==> src/rtl/spi_sva_pkg.sv <==
// Shared SPI definitions for the slave core and its protocol checker.
// Holds the FSM state type and the CPOL/CPHA edge classification.
package spi_sva_pkg;

    typedef enum logic {
        IDLE   = 1'b0,
        ACTIVE = 1'b1
    } spi_slv_state_e;

    // The edge that captures data: rise when CPOL==CPHA, fall otherwise.
    function automatic logic is_sampling_edge(
        input logic cpol,
        input logic cpha,
        input logic rise,
        input logic fall
    );
        return (cpol == cpha) ? rise : fall;
    endfunction

    // The edge that launches data: the opposite of the sampling edge.
    function automatic logic is_change_edge(
        input logic cpol,
        input logic cpha,
        input logic rise,
        input logic fall
    );
        return (cpol == cpha) ? fall : rise;
    endfunction

endpackage

==> src/rtl/spi_sync2.sv <==
// Two-flop synchronizer for one asynchronous SPI pin.
// The reset value is a parameter so each pin resets to its idle level.
module spi_sync2 #(
    parameter logic RST_VAL = 1'b0
) (
    input  logic clk,
    input  logic reset_n,
    input  logic d_i,
    output logic q_o
);

    logic meta_q;
    logic sync_q;

    // Two-stage capture of the asynchronous pin into the clk domain.
    always_ff @(posedge clk or negedge reset_n) begin
        if (!reset_n) begin
            meta_q <= RST_VAL;
            sync_q <= RST_VAL;
        end else begin
            meta_q <= d_i;
            sync_q <= meta_q;
        end
    end

    assign q_o = sync_q;

endmodule

==> src/rtl/spi_slave_core.sv <==
// SPI slave datapath: oversampled pins, RX shifter with valid pulse,
// TX shifter fed from a one-deep valid/ready holding register.
module spi_slave_core
    import spi_sva_pkg::*;
#(
    parameter logic CPOL       = 1'b0,
    parameter logic CPHA       = 1'b0,
    parameter int   DATA_WIDTH = 8,
    parameter logic MSB_FIRST  = 1'b1
) (
    input  logic                  clk,
    input  logic                  reset_n,
    input  logic                  sclk,
    input  logic                  cs_n,
    input  logic                  mosi,
    output logic                  miso,
    output logic                  miso_oe,
    input  logic [DATA_WIDTH-1:0] tx_data,
    input  logic                  tx_valid,
    output logic                  tx_ready,
    output logic [DATA_WIDTH-1:0] rx_data,
    output logic                  rx_valid,
    output logic                  tx_underrun,
    output logic                  frame_abort
);

    localparam int W  = DATA_WIDTH;
    localparam int CW = $clog2(DATA_WIDTH);
    localparam logic [CW-1:0] LAST = CW'(DATA_WIDTH - 1);

    // Bit presented first on the wire for a given word.
    function automatic logic first_bit(input logic [W-1:0] w);
        return MSB_FIRST ? w[W-1] : w[0];
    endfunction

    // Word with its first-on-wire bit consumed.
    function automatic logic [W-1:0] drop_bit(input logic [W-1:0] w);
        return MSB_FIRST ? {w[W-2:0], 1'b0} : {1'b0, w[W-1:1]};
    endfunction

    logic sclk_s, cs_s, mosi_s;
    logic sclk_prev_q, cs_prev_q;
    logic sclk_rise, sclk_fall, cs_fall, cs_rise;
    logic samp_edge, chg_edge;

    spi_slv_state_e state_q, state_d;

    logic [W-1:0]  tx_sh_q, tx_sh_d;
    logic [W-1:0]  rx_sh_q, rx_sh_d;
    logic [W-1:0]  rx_next;
    logic [CW-1:0] bit_cnt_q, bit_cnt_d;
    logic [W-1:0]  hold_q, hold_d;
    logic          empty_q, empty_d;
    logic          miso_q, miso_d, miso_nx;
    logic          miso_oe_q, miso_oe_d;
    logic [W-1:0]  rx_data_q, rx_data_d;
    logic          rx_valid_q, rx_valid_d;
    logic          tx_underrun_q, tx_underrun_d;
    logic          frame_abort_q, frame_abort_d;
    logic          load;
    logic [W-1:0]  ld_word;

    spi_sync2 #(.RST_VAL(CPOL)) u_sync_sclk (
        .clk     (clk),
        .reset_n (reset_n),
        .d_i     (sclk),
        .q_o     (sclk_s)
    );

    spi_sync2 #(.RST_VAL(1'b1)) u_sync_cs (
        .clk     (clk),
        .reset_n (reset_n),
        .d_i     (cs_n),
        .q_o     (cs_s)
    );

    spi_sync2 #(.RST_VAL(1'b0)) u_sync_mosi (
        .clk     (clk),
        .reset_n (reset_n),
        .d_i     (mosi),
        .q_o     (mosi_s)
    );

    // Previous synchronized levels, used for edge detection.
    always_ff @(posedge clk or negedge reset_n) begin
        if (!reset_n) begin
            sclk_prev_q <= CPOL;
            cs_prev_q   <= 1'b1;
        end else begin
            sclk_prev_q <= sclk_s;
            cs_prev_q   <= cs_s;
        end
    end

    assign sclk_rise = sclk_s & ~sclk_prev_q;
    assign sclk_fall = ~sclk_s & sclk_prev_q;
    assign cs_fall   = ~cs_s & cs_prev_q;
    assign cs_rise   = cs_s & ~cs_prev_q;
    assign samp_edge = is_sampling_edge(CPOL, CPHA, sclk_rise, sclk_fall);
    assign chg_edge  = is_change_edge(CPOL, CPHA, sclk_rise, sclk_fall);

    assign rx_next = MSB_FIRST ? {rx_sh_q[W-2:0], mosi_s}
                               : {mosi_s, rx_sh_q[W-1:1]};
    assign ld_word = empty_q ? '0 : hold_q;

    // FSM state register.
    always_ff @(posedge clk or negedge reset_n) begin
        if (!reset_n) begin
            state_q <= IDLE;
        end else begin
            state_q <= state_d;
        end
    end

    // FSM next state: chip select framing only.
    always_comb begin
        state_d = state_q;
        case (state_q)
            IDLE:    if (cs_fall) state_d = ACTIVE;
            ACTIVE:  if (cs_rise) state_d = IDLE;
            default: state_d = IDLE;
        endcase
    end

    // FSM outputs: drive enable follows ACTIVE, MISO held low otherwise.
    always_comb begin
        miso_oe_d = (state_d == ACTIVE);
        miso_d    = miso_oe_d ? miso_nx : 1'b0;
    end

    // Shift datapath: frame start, sampling, launching and abort.
    always_comb begin
        tx_sh_d       = tx_sh_q;
        rx_sh_d       = rx_sh_q;
        bit_cnt_d     = bit_cnt_q;
        miso_nx       = miso_q;
        rx_data_d     = rx_data_q;
        rx_valid_d    = 1'b0;
        frame_abort_d = 1'b0;
        load          = 1'b0;
        if (state_q == IDLE) begin
            if (cs_fall) begin
                load      = 1'b1;
                bit_cnt_d = '0;
                rx_sh_d   = '0;
                if (CPHA) begin
                    tx_sh_d = ld_word;
                    miso_nx = 1'b0;
                end else begin
                    tx_sh_d = drop_bit(ld_word);
                    miso_nx = first_bit(ld_word);
                end
            end
        end else if (cs_rise) begin
            frame_abort_d = (bit_cnt_q != '0);
            bit_cnt_d     = '0;
        end else if (samp_edge) begin
            rx_sh_d = rx_next;
            if (bit_cnt_q == LAST) begin
                rx_data_d  = rx_next;
                rx_valid_d = 1'b1;
                bit_cnt_d  = '0;
                load       = 1'b1;
                tx_sh_d    = ld_word;
            end else begin
                bit_cnt_d = bit_cnt_q + 1'b1;
            end
        end else if (chg_edge) begin
            miso_nx = first_bit(tx_sh_q);
            tx_sh_d = drop_bit(tx_sh_q);
        end
    end

    // Holding register: a shift load empties it, a handshake refills it.
    always_comb begin
        hold_d        = hold_q;
        empty_d       = empty_q;
        tx_underrun_d = load & empty_q;
        if (load) begin
            empty_d = 1'b1;
        end
        if (tx_valid && empty_q) begin
            hold_d  = tx_data;
            empty_d = 1'b0;
        end
    end

    // Datapath and output registers.
    always_ff @(posedge clk or negedge reset_n) begin
        if (!reset_n) begin
            tx_sh_q       <= '0;
            rx_sh_q       <= '0;
            bit_cnt_q     <= '0;
            hold_q        <= '0;
            empty_q       <= 1'b1;
            miso_q        <= 1'b0;
            miso_oe_q     <= 1'b0;
            rx_data_q     <= '0;
            rx_valid_q    <= 1'b0;
            tx_underrun_q <= 1'b0;
            frame_abort_q <= 1'b0;
        end else begin
            tx_sh_q       <= tx_sh_d;
            rx_sh_q       <= rx_sh_d;
            bit_cnt_q     <= bit_cnt_d;
            hold_q        <= hold_d;
            empty_q       <= empty_d;
            miso_q        <= miso_d;
            miso_oe_q     <= miso_oe_d;
            rx_data_q     <= rx_data_d;
            rx_valid_q    <= rx_valid_d;
            tx_underrun_q <= tx_underrun_d;
            frame_abort_q <= frame_abort_d;
        end
    end

    assign miso        = miso_q;
    assign miso_oe     = miso_oe_q;
    assign tx_ready    = empty_q;
    assign rx_data     = rx_data_q;
    assign rx_valid    = rx_valid_q;
    assign tx_underrun = tx_underrun_q;
    assign frame_abort = frame_abort_q;

endmodule

==> config.mk <==
export PLATFORM = ihp-sg13g2
export DESIGN_NAME = spi_slave_core
export DESIGN_NICKNAME = d
export VERILOG_FILES = /design/src/rtl/spi_sva_pkg.sv /design/src/rtl/spi_sync2.sv /design/src/rtl/spi_slave_core.sv
export SDC_FILE = /design/constraint.sdc
export NUM_CORES = 1
export LEC_CHECK = 0
export BUFFER_PORTS_ARGS = -buffer_cell sg13g2_buf_1
export CORE_ASPECT_RATIO = 1.1
export CORE_MARGIN = 20
export CORE_UTILIZATION = 50
export CTS_BUF_LIST = sg13g2_buf_16
export DETAILED_ROUTE_END_ITERATION = 10
export GPL_TIMING_DRIVEN = 0
export PLACE_DENSITY = 0.77
export SYNTH_ARGS = -nofsm -noshare
export SYNTH_HDL_FRONTEND = slang
export SYNTH_SLANG_ARGS = --single-unit
==> constraint.sdc <==
create_clock -name clk -period 1.1 [get_ports clk]
set_clock_uncertainty 0.2 [all_clocks]
set_input_delay 0.165 -clock clk [delete_from_list [all_inputs] [get_ports clk]]
set_output_delay 0.165 -clock clk [all_outputs]
set_load 0.01 [all_outputs]
After elaboration in Yosys (flattened, before gate mapping)
Cells that the tools add are included.
- $add $sub $neg: 1
- equality and inequality tests: 10
- multiplexer cells: 34
- bitwise gates (word level): 11
- reduce and logical (&&, ||, !) cells: 9
- operators by type and width (kind ; count):
    $mux W8 ; 7
    $mux W7 ; 4
    $ne A3 B3 Y1 const B ; 6
    $mux W1 ; 17
    $mux W3 ; 5
    $reduce_and A4 Y1 ; 3
    $not A1 Y1 ; 6
    $and A1 B1 Y1 ; 5
    $ne A2 B2 Y1 const B ; 2
    $reduce_bool A2 Y1 ; 2
    $add A3 B1 Y3 const B ; 1
    $eq A3 B3 Y1 const B ; 1
    $ne A3 B2 Y1 const B ; 1
    $reduce_and A3 Y1 ; 1
    $reduce_bool A3 Y1 ; 1
    $pmux W1 S2 ; 1
    $reduce_and A2 Y1 ; 1
    $logic_and A1 B1 Y1 ; 1
- register bits: 48
- bits of input ports: 14
- output and inout port bits: 14
- logic and storage cells: 84

Depth between registers and ports, before layout
Gate-level depths: netlist (run 1).
- depth after elaboration: 7
- mapped depth: 6
- gate-level depth less buffers: 4

Modules after synthesis
Synthesis (run 1) repeated with hierarchy kept, for this count alone.
- cell total of the unflattened synthesis: 183
- area total of the unflattened synthesis: 3750.0 µm²
- modules (own cells, without submodules) (module ; times used ; cells each ; area each (µm²) ; sequential area each (µm²)):
    spi_slave_core ; 1 ; 175 ; 3441.5 ; 2057.5
    spi_sync2 at u_sync_mosi ... ; 2 ; 2 ; 98.0 ; 98.0
    spi_sync2 at u_sync_cs ; 1 ; 4 ; 112.5 ; 98.0

Least setup slack after synthesis (run 1)
OpenSTA, ideal clock, no wires.
- kind: register -> register
- start point: register bit_cnt_q[0]
- end point: register tx_sh_q[1]
- library setup time: 0.122 ns
- arrival time: 0.793 ns
- required time: 0.778 ns
- setup slack: -0.015 ns
- cell stages (with the launch flop): 6
- buffers on the path: 1
- clock period less this slack: 1.115 ns
- cell sequence: dfrbpq_1 and3_1 nand2_1 a22oi_1 buf_4 mux2_1
- longest elaborated chain between the ends: 3
- RTL lines (item ; line ; source):
    from (decl) ; spi_slave_core.sv:51 ; logic [CW-1:0] bit_cnt_q, bit_cnt_d;
    from (signal assigned) ; spi_slave_core.sv:205 ; bit_cnt_q <= bit_cnt_d;
    $eq A3 B3 Y1 ; spi_slave_core.sv:159 ; if (bit_cnt_q == LAST) begin
    $ne A3 B2 Y1 (no line) ; - ;
    $reduce_and A4 Y1 (no line) ; - ;
    to (signal assigned) ; spi_slave_core.sv:203 ; tx_sh_q <= tx_sh_d;
    to (decl) ; spi_slave_core.sv:48 ; logic [W-1:0] tx_sh_q, tx_sh_d;
No other way between the ends.
A chain may end at the register's enable or synchronous reset.

Worst setup path after layout (run 1)
- start point: register u_sync_sclk.sync_q (netlist: u_sync_sclk.q_o)
- end point: register tx_sh_q[5]
- longest elaborated chain between the ends: 4
- elaborated cells on any way between the ends: 9
- classes of those cells: eq/ne: 2; mux: 3; bitwise: 3; reduce/logical: 1
- RTL lines (item ; line ; source):
    from (decl) ; spi_sync2.sv:13 ; logic sync_q;
    from (signal assigned) ; spi_sync2.sv:22 ; sync_q <= meta_q;
    $not A1 Y1 or $and A1 B1 Y1 (tied branches) ; spi_slave_core.sv:96, spi_slave_core.sv:95 ;
    $and A1 B1 Y1 or $mux W8 (tied branches) ; spi_slave_core.sv:96, spi_slave_core.sv:157 ;
    $ne A3 B3 Y1 (no line) or $mux W8 (tied branches) ; - ;
    $reduce_and A4 Y1 (no line) or $mux W8 (tied branches) ; - ;
Parallel ways exist; a longest one is shown, timed or not. The select of a mux whose other input is x is not followed.

==> impl_metrics.env, run 1 <==
export IMPL_synth_comb_area_leader="simple AND/OR/NAND/NOR gates"
export IMPL_hold_viol=0
export IMPL_crit_end="tx_sh_q[5]"
export IMPL_vias=1685
export IMPL_yosysTopAreaCellShare_pct=62.64
export IMPL_rr_worst_depth=5
export IMPL_rows=23
export IMPL_worst_r2r_setup_slack_ps=-150
export IMPL_cts_tree="done"
export IMPL_leakage_nw=168.0
export IMPL_drive_above_1_share_pct=18.97
export IMPL_worst_ep_required_time_ps=940
export IMPL_drc_errors=0
export IMPL_dp_cells=225
export IMPL_routabilityCongestion=0.4976
export IMPL_slew_viol_final=0
export IMPL_wl_metal2_um=4058
export IMPL_min_path_type="primary input to flip-flop"
export IMPL_power_density_nw_per_um2=1041
export IMPL_synth_cell_types=25
export IMPL_startpoint="u_sync_sclk.q_o"
export IMPL_drtPass1Iterations=4
export IMPL_final_util_pct=73.86
export IMPL_peakVddDrop_v=0.006841
export IMPL_clockRootBuffer="buf_16"
export IMPL_clk_latency_ps=160
export IMPL_synth_area_leaders="dfrbpq_1 63%, mux2_1 9.7%, o21ai_1 5.6%, nand2_1 3.7%, nand3_1 2.9%"
export IMPL_dp_hpwl_um=4601
export IMPL_nNetsFinal=299
export IMPL_setup_viol=23
export IMPL_via_per_inst=5.810
export IMPL_relSlewSlack_pct=90.10
export IMPL_hold_ws_ps=13.57
export IMPL_syn_avg_cell_area_sq_um=20.40
export IMPL_cts_htree_levels=3
export IMPL_clk_path_buf_depth=2
export IMPL_grt_pass1_wl_um=10730
export IMPL_synth_area_sq_um=3754
export IMPL_pre_cts_slack_ps=-324.5
export IMPL_worst_pin_slew_ps=248.2
export IMPL_max_freq_mhz=800.8
export IMPL_grt_overflow_total=0
export IMPL_worstReg2RegEnd="tx_sh_q[5]"
export IMPL_min_from="tx_data[4]"
export IMPL_crit_arrival_ps=1090
export IMPL_synth_seq_cells=48
export IMPL_coreArea_sq_um=7136
export IMPL_die_area_sq_um=16050
export IMPL_critPathKind="flip-flop to flip-flop"
export IMPL_area_delta_synth_final_pct=40.41
export IMPL_critPathMaxFanout=8
export IMPL_fin_crit_ps=1249
export IMPL_grt_pass1_vias=1669
export IMPL_metal4_wirelength_um=495
export IMPL_synth_mux_area_share_pct=9.667
export IMPL_end_kind="flip-flop"
export IMPL_status="finished with violations"
export IMPL_io_pins=28
export IMPL_p_total_mw=5.489
export IMPL_ys_warn_count=1
export IMPL_die_height_um=130.9
export IMPL_max_cap_violations=0
export IMPL_antennaDiodeCount=0
export IMPL_cts_buffers_inserted=9
export IMPL_drtIter0Drc=182
export IMPL_port_buffers=27
export IMPL_synth_xor_area_share_pct=0.3867
export IMPL_syn_inst=184
export IMPL_drt_wl_total_um=7397
export IMPL_worst_slack_ps=-148.7
export IMPL_violations="setup timing"
export IMPL_synth_simple_area_share_pct=13.68
export IMPL_rsz0062_at_grt="yes"
export IMPL_ant_nets=0
export IMPL_wl_metal3_um=2843
export IMPL_grtUsageTotal_pct=6.131
export IMPL_num_tap_cells=0
export IMPL_yosysTopAreaCell="dfrbpq_1"
export IMPL_fin_cells=290
export IMPL_period_share_pct=113.5
export IMPL_maxUsedRoutingLayer="Metal4"
export IMPL_ys_seq_area_share_pct=62.64
export IMPL_die_w_um=122.6
export IMPL_initial_utilization_pct=52.61
export IMPL_synth_compound_area_share_pct=9.515
export IMPL_cts_sinks=48
export IMPL_startpoint_type="flip-flop"
export IMPL_r2r_start="u_sync_sclk.q_o"
export IMPL_syn_nets=198
export IMPL_antenna_found_initial=0
export IMPL_clk_pin_slew_worst_paths_ps=20
export IMPL_grt_max_degree=9
export IMPL_drv_fanout=0
export IMPL_wl_per_cell_um=25.51
[area by class of cell]
cell class / instances / area [sq um]
buffer: 9 / 134.3
fill: 274 / 1865
clock buffer: 9 / 408.2
inverter: 10 / 72.58
timing repair buffer: 90 / 950.7
multi-input combinational: 117 / 1303
clock inverter: 7 / 38.10
sequential: 48 / 2364
[routing by layer]
layer / up-vias / track usage [%]
Metal4: 0 / 0
Metal5: - / 0
Metal2: 737 / 17.36
Metal1: 882 / -
Metal3: 66 / 8.384
[critical path, stage by stage (launching register included)]
cell      delay (ps)
dfrbpq_2         180
nor2b_2          140
nand2_1          140
a22oi_1          130
buf_4            160
mux2_1           170
[Yosys cell counts]
cell type and number:
nand4_1 1, mux2_1 20, nor2b_1 2, buf_2 2
nand2_1 19, nor2b_2 1, nand2b_2 1, inv_1 10
xor2_1 1, buf_8 1, and2_1 9, buf_4 2
nor4_1 1, buf_1 4, and3_1 1, nor2_1 2
a22oi_1 7, nand3_1 12, nor3_1 4, a21oi_1 5
dfrbpq_1 48, a21o_1 1, a221oi_1 1, o21ai_1 23
nand2b_1 6
[worst min path at each step]
stage                     to  slack, ps  cells past startpoint
2_1_floorplan  u_sync_cs.q_o        -20                      0
4_1_cts            hold_q[4]          3                      2
5_1_grt            hold_q[4]         20                      2
3_3_place_gp   u_sync_cs.q_o        -20                      0
6_report           hold_q[4]         10                      2
3_5_place_dp   u_sync_cs.q_o        -10                      0
[where the power goes]
group          total [mW]  internal (mW)  switching, mW
Combinational       0.766          0.433          0.333
Clock                1.73           1.21          0.526
Sequential           2.99           2.83          0.163
[through the flow]
stage	instance area (sq um)	TNS, ps
after floorplan	3765	0
after global placement	3961	-30520
after detailed placement	4062	-5769
after CTS	5053	-580.1
after global routing	5271	-3440
final	5271	-1963
[kinds of logic (layout without fill, tap and decap cells)]
logic type,Yosys count,in the layout
and+or+nand+nor,59,59
DFF,48,48
AOI/OAI and AO/OA,37,37
muxes,20,20
buffers and inverters,19,125
xor gates and xnor gates,1,1
[cells in the final DEF, fill, tap and decap left out, drive strengths merged, types with 2 or more instances in the layout]
| master | n |
|---|---|
| a21oi | 5 |
| a22oi | 7 |
| and2 | 9 |
| buf | 95 |
| dfrbpq | 48 |
| dlygate4sd3 | 13 |
| inv | 17 |
| mux2 | 20 |
| nand2 | 19 |
| nand2b | 7 |
| nand3 | 12 |
| nor2 | 2 |
| nor2b | 3 |
| nor3 | 4 |
| o21ai | 23 |
[sequential cells by signal, indices dropped and copies added, names as in the netlist, 3 cells and up]
register and count:
bit_cnt_q 3, rx_data 8, tx_sh_q 8, hold_q 8
rx_sh_q 7
[timing repair]
item                                    in CTS  in global routing
resized for setup                           26                 25
pin swaps                                    6                 10
endpoints found under the setup margin      36                 37
hold endpoints to repair                    13                  0
hold buffers                                13                  0
setup buffers                               27                 11
Power figures use the tool's default switching activity.
==> run 2, diff against run 1 <==
Settings changed: CTS_CLUSTER_SIZE from default to 8, HOLD_SLACK_MARGIN from default to 0.12.
==> impl_metrics.env, run 2 (synthesis gave the netlist of run 1 again) <==
export IMPL_critPathKind="flip-flop to flip-flop"
export IMPL_sw_frac_of_total_pct=18.22
export IMPL_peakVddDrop_v=0.009944
export IMPL_routabilityCongestion=0.4976
export IMPL_holdPathEnd="tx_sh_q[1]"
export IMPL_relSlewSlack_pct=90.47
export IMPL_grt_pass1_wl_um=11250
export IMPL_crit_arrival_ps=1050
export IMPL_num_tap_cells=0
export IMPL_maxUsedRoutingLayer="Metal4"
export IMPL_cp_common_cell="buf_2"
export IMPL_cts_htree_levels=3
export IMPL_slowest_stage="dfrbpq_2"
export IMPL_wl_metal2_um=4101
export IMPL_coreArea_sq_um=7136
export IMPL_path_cells="buf_2, buf_8, buf_2, buf_4, nand3_1, o21ai_1, mux2_1"
export IMPL_max_freq_mhz=827.9
export IMPL_drtPass1Iterations=6
export IMPL_setup_viol=26
export IMPL_slew_viol_final=0
export IMPL_worst_slack_ps=-107.8
export IMPL_nNetsFinal=309
export IMPL_end_kind="flip-flop"
export IMPL_drtIter0Drc=144
export IMPL_final_cell_mix="57 x buf_1, 42 x dfrbpq_1, 28 x dlygate4sd3_1"
export IMPL_p_total_mw=5.481
export IMPL_r2r_start="miso_oe"
export IMPL_critPathMaxFanout=8
export IMPL_hold_depth=1
export IMPL_worst_r2r_setup_slack_ps=-110
export IMPL_pre_cts_slack_ps=-324.5
export IMPL_rsz0062_at_grt="yes"
export IMPL_drc_errors=0
export IMPL_via_per_inst=5.703
export IMPL_worstReg2RegEnd="tx_sh_q[2]"
export IMPL_fin_crit_ps=1208
export IMPL_drt_wl_total_um=7391
export IMPL_violations="setup timing"
export IMPL_clk_latency_ps=160
export IMPL_vias=1711
export IMPL_die_w_um=122.6
export IMPL_path_buf_inv=4
export IMPL_final_common_cell="buf_1"
export IMPL_rr_worst_depth=7
export IMPL_p_int_mw=4.482
export IMPL_port_buffers=27
export IMPL_worst_pin_slew_ps=239.0
export IMPL_grt_pass1_vias=1746
export IMPL_p_clk_share_pct=31.5
export IMPL_ant_nets=0
export IMPL_cts_tree="done"
export IMPL_die_area_sq_um=16050
export IMPL_clk_pin_slew_worst_paths_ps=20
export IMPL_cpLargestDelayFamily="buffers and inverters"
export IMPL_min_path_type="flip-flop to flip-flop"
export IMPL_period_share_pct=109.8
export IMPL_max_cap_violations=0
export IMPL_clockRootBuffer="buf_16"
export IMPL_dp_hpwl_um=4601
export IMPL_crit_cells=7
export IMPL_clk_path_buf_depth=2
export IMPL_grt_max_degree=9
export IMPL_rows=23
export IMPL_status="finished with violations"
export IMPL_min_from="tx_sh_q[1]"
export IMPL_grt_overflow_total=0
export IMPL_die_height_um=130.9
export IMPL_io_pins=28
export IMPL_switchingPower_uw=998.5
export IMPL_power_density_nw_per_um2=1005
export IMPL_combPwrFrac_pct=14.2
export IMPL_cts_buffers_inserted=9
export IMPL_startpoint_type="flip-flop"
export IMPL_wl_metal3_um=2933
export IMPL_initial_utilization_pct=52.61
export IMPL_metal4_wirelength_um=357
export IMPL_cpPeakStageDelay_ps=190
export IMPL_antennaDiodeCount=0
export IMPL_worst_ep_required_time_ps=940
export IMPL_drv_fanout=0
export IMPL_sequentialPowerShare_pct=54.3
export IMPL_cts_sinks=48
export IMPL_leakage_nw=159.0
export IMPL_wl_per_cell_um=24.64
export IMPL_tns_ps=-2104
export IMPL_area_delta_synth_final_pct=45.34
export IMPL_antenna_found_initial=0
export IMPL_drive_above_1_share_pct=18.33
export IMPL_grtUsageTotal_pct=6.362
export IMPL_hold_viol=0
==> run 2: cell type report <==
type	count	area (sq um)
repair buffers	100	1170
clock buffers	9	408.2
multi-input cells	117	1303
plain buffers	9	112.5
flip-flops and latches	48	2362
fillers	266	1680
clock inverters	7	38.10
inverters	10	61.69
==> run 2: repair_timing <==
item	in CTS	in global routing
hold endpoints to repair	27	0
resized for setup	26	24
setup buffers	27	6
pin swaps	6	6
hold buffers	28	0
endpoints found under the setup margin	36	38
==> run 2: worst max path at each step <==
stage | start | to | slack (ps)
CTS | u_sync_sclk.q_o | tx_ready | -60
global placement | reset_n | rx_data[0] | -610
floorplan | u_sync_cs.q_o | tx_sh_q[1] | 8
global route | miso_oe | tx_sh_q[2] | -190
detailed placement | miso_oe | tx_sh_q[3] | -320
finish | miso_oe | tx_sh_q[2] | -110
==> run 2: power by group through the flow <==
stage / Sequential (mW) / Combinational (mW) / Clock [mW]
6_report: 2.98 / 0.780 / 1.72
4_1_cts: 2.98 / 0.734 / 1.75
2_1_floorplan: 2.95 / 0.453 / 0
3_5_place_dp: 3.00 / 0.597 / 0
3_3_place_gp: 3.00 / 0.556 / 0
5_1_grt: 3.01 / 0.849 / 1.82
==> run 2: routing by layer <==
metal,up-vias,global-route usage [%]
Metal2,758,17.77
Metal4,0,0
Metal5,-,0
Metal3,49,8.882
Metal1,904,-
==> run 2: metrics by stage <==
step	cells	cell area, sq um	hold slack (ps)	util, %
3_5_place_dp	225	4062	-14.52	56.93
2_1_floorplan	184	3765	-16.42	-
6_report	300	5456	118.9	76.46
4_1_cts	296	5298	120.1	74.24
5_1_grt	300	5456	127.2	76.46
3_3_place_gp	211	3961	-15.32	55.50
==> run 3, diff against run 2 <==
Settings changed: ABC_AREA from default to 1, TNS_END_PERCENT from default to 20.
==> impl_metrics.env, run 3 <==
export IMPL_status="finished with violations"
export IMPL_violations="setup timing"
export IMPL_synth_flop_cell="dfrbpq_1"
export IMPL_antenna_found_initial=0
export IMPL_die_height_um=130.9
export IMPL_via_per_inst=6.045
export IMPL_initial_utilization_pct=52.61
export IMPL_hold_viol=0
export IMPL_io_pins=28
export IMPL_rsz0062_at_grt="yes"
export IMPL_nNetsFinal=352
export IMPL_drtIter0Drc=117
export IMPL_area_delta_synth_final_pct=50.46
export IMPL_num_tap_cells=0
export IMPL_setup_viol=27
export IMPL_routabilityCongestion=0.4819
export IMPL_slowest_stage="o21ai_1"
export IMPL_yosys_top_cells_count="75 x nand2_1, 48 x dfrbpq_1, 26 x inv_1"
export IMPL_path_buf_inv=3
export IMPL_worst_slack_ps=-128.0
export IMPL_syn_avg_cell_area_sq_um=17.06
export IMPL_wl_metal2_um=4779
export IMPL_slew_viol_final=0
export IMPL_min_path_type="flip-flop to flip-flop"
export IMPL_syn_inst=220
export IMPL_die_w_um=122.6
export IMPL_ys_warn_count=1
export IMPL_path_cells="inv_2, nand2_2, nand2_2, buf_2, o21ai_1, inv_1, nand2_1, nand2_1"
export IMPL_fin_crit_ps=1228
export IMPL_drt_wl_total_um=8684
export IMPL_grt_pass1_wl_um=12600
export IMPL_port_buffers=27
export IMPL_worstReg2RegEnd="bit_cnt_q[2]"
export IMPL_final_cell_mix="54 x nand2_1, 48 x dlygate4sd3_1, 42 x buf_1, 42 x dfrbpq_1, 25 x nand2_2"
export IMPL_antennaDiodeCount=0
export IMPL_clk_pin_slew_worst_paths_ps=20
export IMPL_rr_worst_depth=8
export IMPL_period_share_pct=111.6
export IMPL_rows=23
export IMPL_cts_buffers_inserted=9
export IMPL_wl_per_cell_um=25.85
export IMPL_end_kind="flip-flop"
export IMPL_die_area_sq_um=16050
export IMPL_power_density_nw_per_um2=1032
export IMPL_cts_sinks=48
export IMPL_yosysTopAreaCell="dfrbpq_1"
export IMPL_worst_ep_required_time_ps=940
export IMPL_cts_htree_levels=3
export IMPL_crit_arrival_ps=1060
export IMPL_worst_r2r_setup_slack_ps=-130
export IMPL_coreArea_sq_um=7136
export IMPL_vias=2031
export IMPL_clockRootBuffer="buf_16"
export IMPL_wl_metal3_um=3317
export IMPL_grt_max_degree=9
export IMPL_synth_cell_types=17
export IMPL_syn_nets=234
export IMPL_hold_depth=2
export IMPL_clk_latency_ps=160
export IMPL_critPathKind="flip-flop to flip-flop"
export IMPL_peakVddDrop_v=0.01185
export IMPL_yosysTopAreaCellShare_pct=62.64
export IMPL_startpoint="u_sync_cs.q_o"
export IMPL_synth_seq_cells=48
export IMPL_clk_path_buf_depth=2
export IMPL_metal4_wirelength_um=587
export IMPL_final_util_pct=79.15
export IMPL_ant_nets=0
export IMPL_cts_tree="done"
export IMPL_holdPathEnd="bit_cnt_q[1]"
export IMPL_worst_pin_slew_ps=250.4
export IMPL_min_from="bit_cnt_q[1]"
export IMPL_final_common_cell="nand2_1"
export IMPL_synth_area_sq_um=3754
export IMPL_drv_fanout=0
export IMPL_cpLargestDelayFamily="buffers and inverters"
export IMPL_startpoint_type="flip-flop"
export IMPL_ys_seq_area_share_pct=62.64
export IMPL_r2r_start="u_sync_cs.q_o"
export IMPL_drc_errors=0
export IMPL_grt_overflow_total=0
export IMPL_leakage_nw=157.5
export IMPL_drive_above_1_share_pct=22.02
export IMPL_synth_most_common_cell="nand2_1"
export IMPL_grtUsageTotal_pct=7.043
export IMPL_critPathMaxFanout=4
export IMPL_max_freq_mhz=814.4
export IMPL_synth_area_leaders="dfrbpq_1 63%, nand2_1 14%, o21ai_1 4.6%, nand3_1 4.3%, mux2_1 3.9%"
export IMPL_max_cap_violations=0
export IMPL_dp_hpwl_um=4373
export IMPL_drtPass1Iterations=4
export IMPL_cpPeakStageDelay_ps=210
export IMPL_grt_pass1_vias=1924
export IMPL_crit_cells=8
export IMPL_p_total_mw=5.826
export IMPL_relSlewSlack_pct=90.01
-- run 3: cell types whose count changed in the layout (fill, tap and decap cells not counted), moves of 7 or more --
| cell | before | now |
|---|---|---|
| nand2_1 | 14 | 54 |
| dlygate4sd3_1 | 28 | 48 |
| nand2_2 | 5 | 25 |
| buf_1 | 57 | 42 |
| mux2_1 | 20 | 8 |
| and2_1 | 8 | 0 |
| a22oi_1 | 7 | 0 |
-- run 3: worst register-to-register path: stages (launching register included) --
cell and delay [ps]:
dfrbpq_2 200, inv_2 40, nand2_2 50, nand2_2 60, buf_2 90, o21ai_1 210, inv_1 120, nand2_1 60
nand2_1 70
-- run 3: logic make-up after synthesis --
group,after synthesis,share of synthesized area [%]
AO/OA/AOI/OAI,24,5.800
multiplexers,8,3.867
flip-flops,48,62.64
buffers and inverters,32,5.123
AND/OR/NAND/NOR,108,22.57
-- run 3: power breakdown --
group	switching [mW]	total [mW]	internal, mW
logic	0.504	1.13	0.629
registers	0.136	2.99	2.85
clock network	0.516	1.70	1.19
-- run 3: worst max path at each step --
stage                   end
3_5_place_dp     rx_data[3]
5_1_grt        bit_cnt_q[2]
3_3_place_gp     tx_sh_q[3]
6_report       bit_cnt_q[2]
4_1_cts          tx_sh_q[0]
2_1_floorplan    rx_data[0]
-- run 3: area by class of cell --
type                    instances  area, sq um
plain buffers                   4        32.66
flip-flops and latches         48         2362
fillers                       232         1488
repair buffers                108         1368
inverters                      27        168.7
multi-input cells             140         1308
clock buffers                   9        408.2
-- run 3: metal layers --
layer   up-vias  track usage, %  part of all wire, %
Metal1      977               -                    -
Metal2      953           19.87                   55
Metal3      101           9.554                   38
Metal4        0          0.1753                  6.8
Metal5        -               0                    0
-- run 3: per-stage QoR --
stage	hold WS [ps]	setup WS [ps]	setup TNS, ps	std cells	instance area, sq um
floorplan	-16.42	-34.89	-300.1	220	3754
global placement	-15.90	-631.2	-34740	247	3950
detailed placement	-14.36	-369.9	-12420	263	4066
CTS	121.5	-16.35	-60.85	331	5467
global route	136.6	-182.6	-2434	336	5648
finish	118.4	-128.0	-1012	336	5648
-- run 3: timing repair --
item / CTS / global route
setup buffers: 13 / 6
pin swaps: 5 / 17
endpoints found under the setup margin: 54 / 37
endpoints found under the hold margin: 42 / 0
gates resized for setup: 38 / 38
hold buffers: 48 / 0
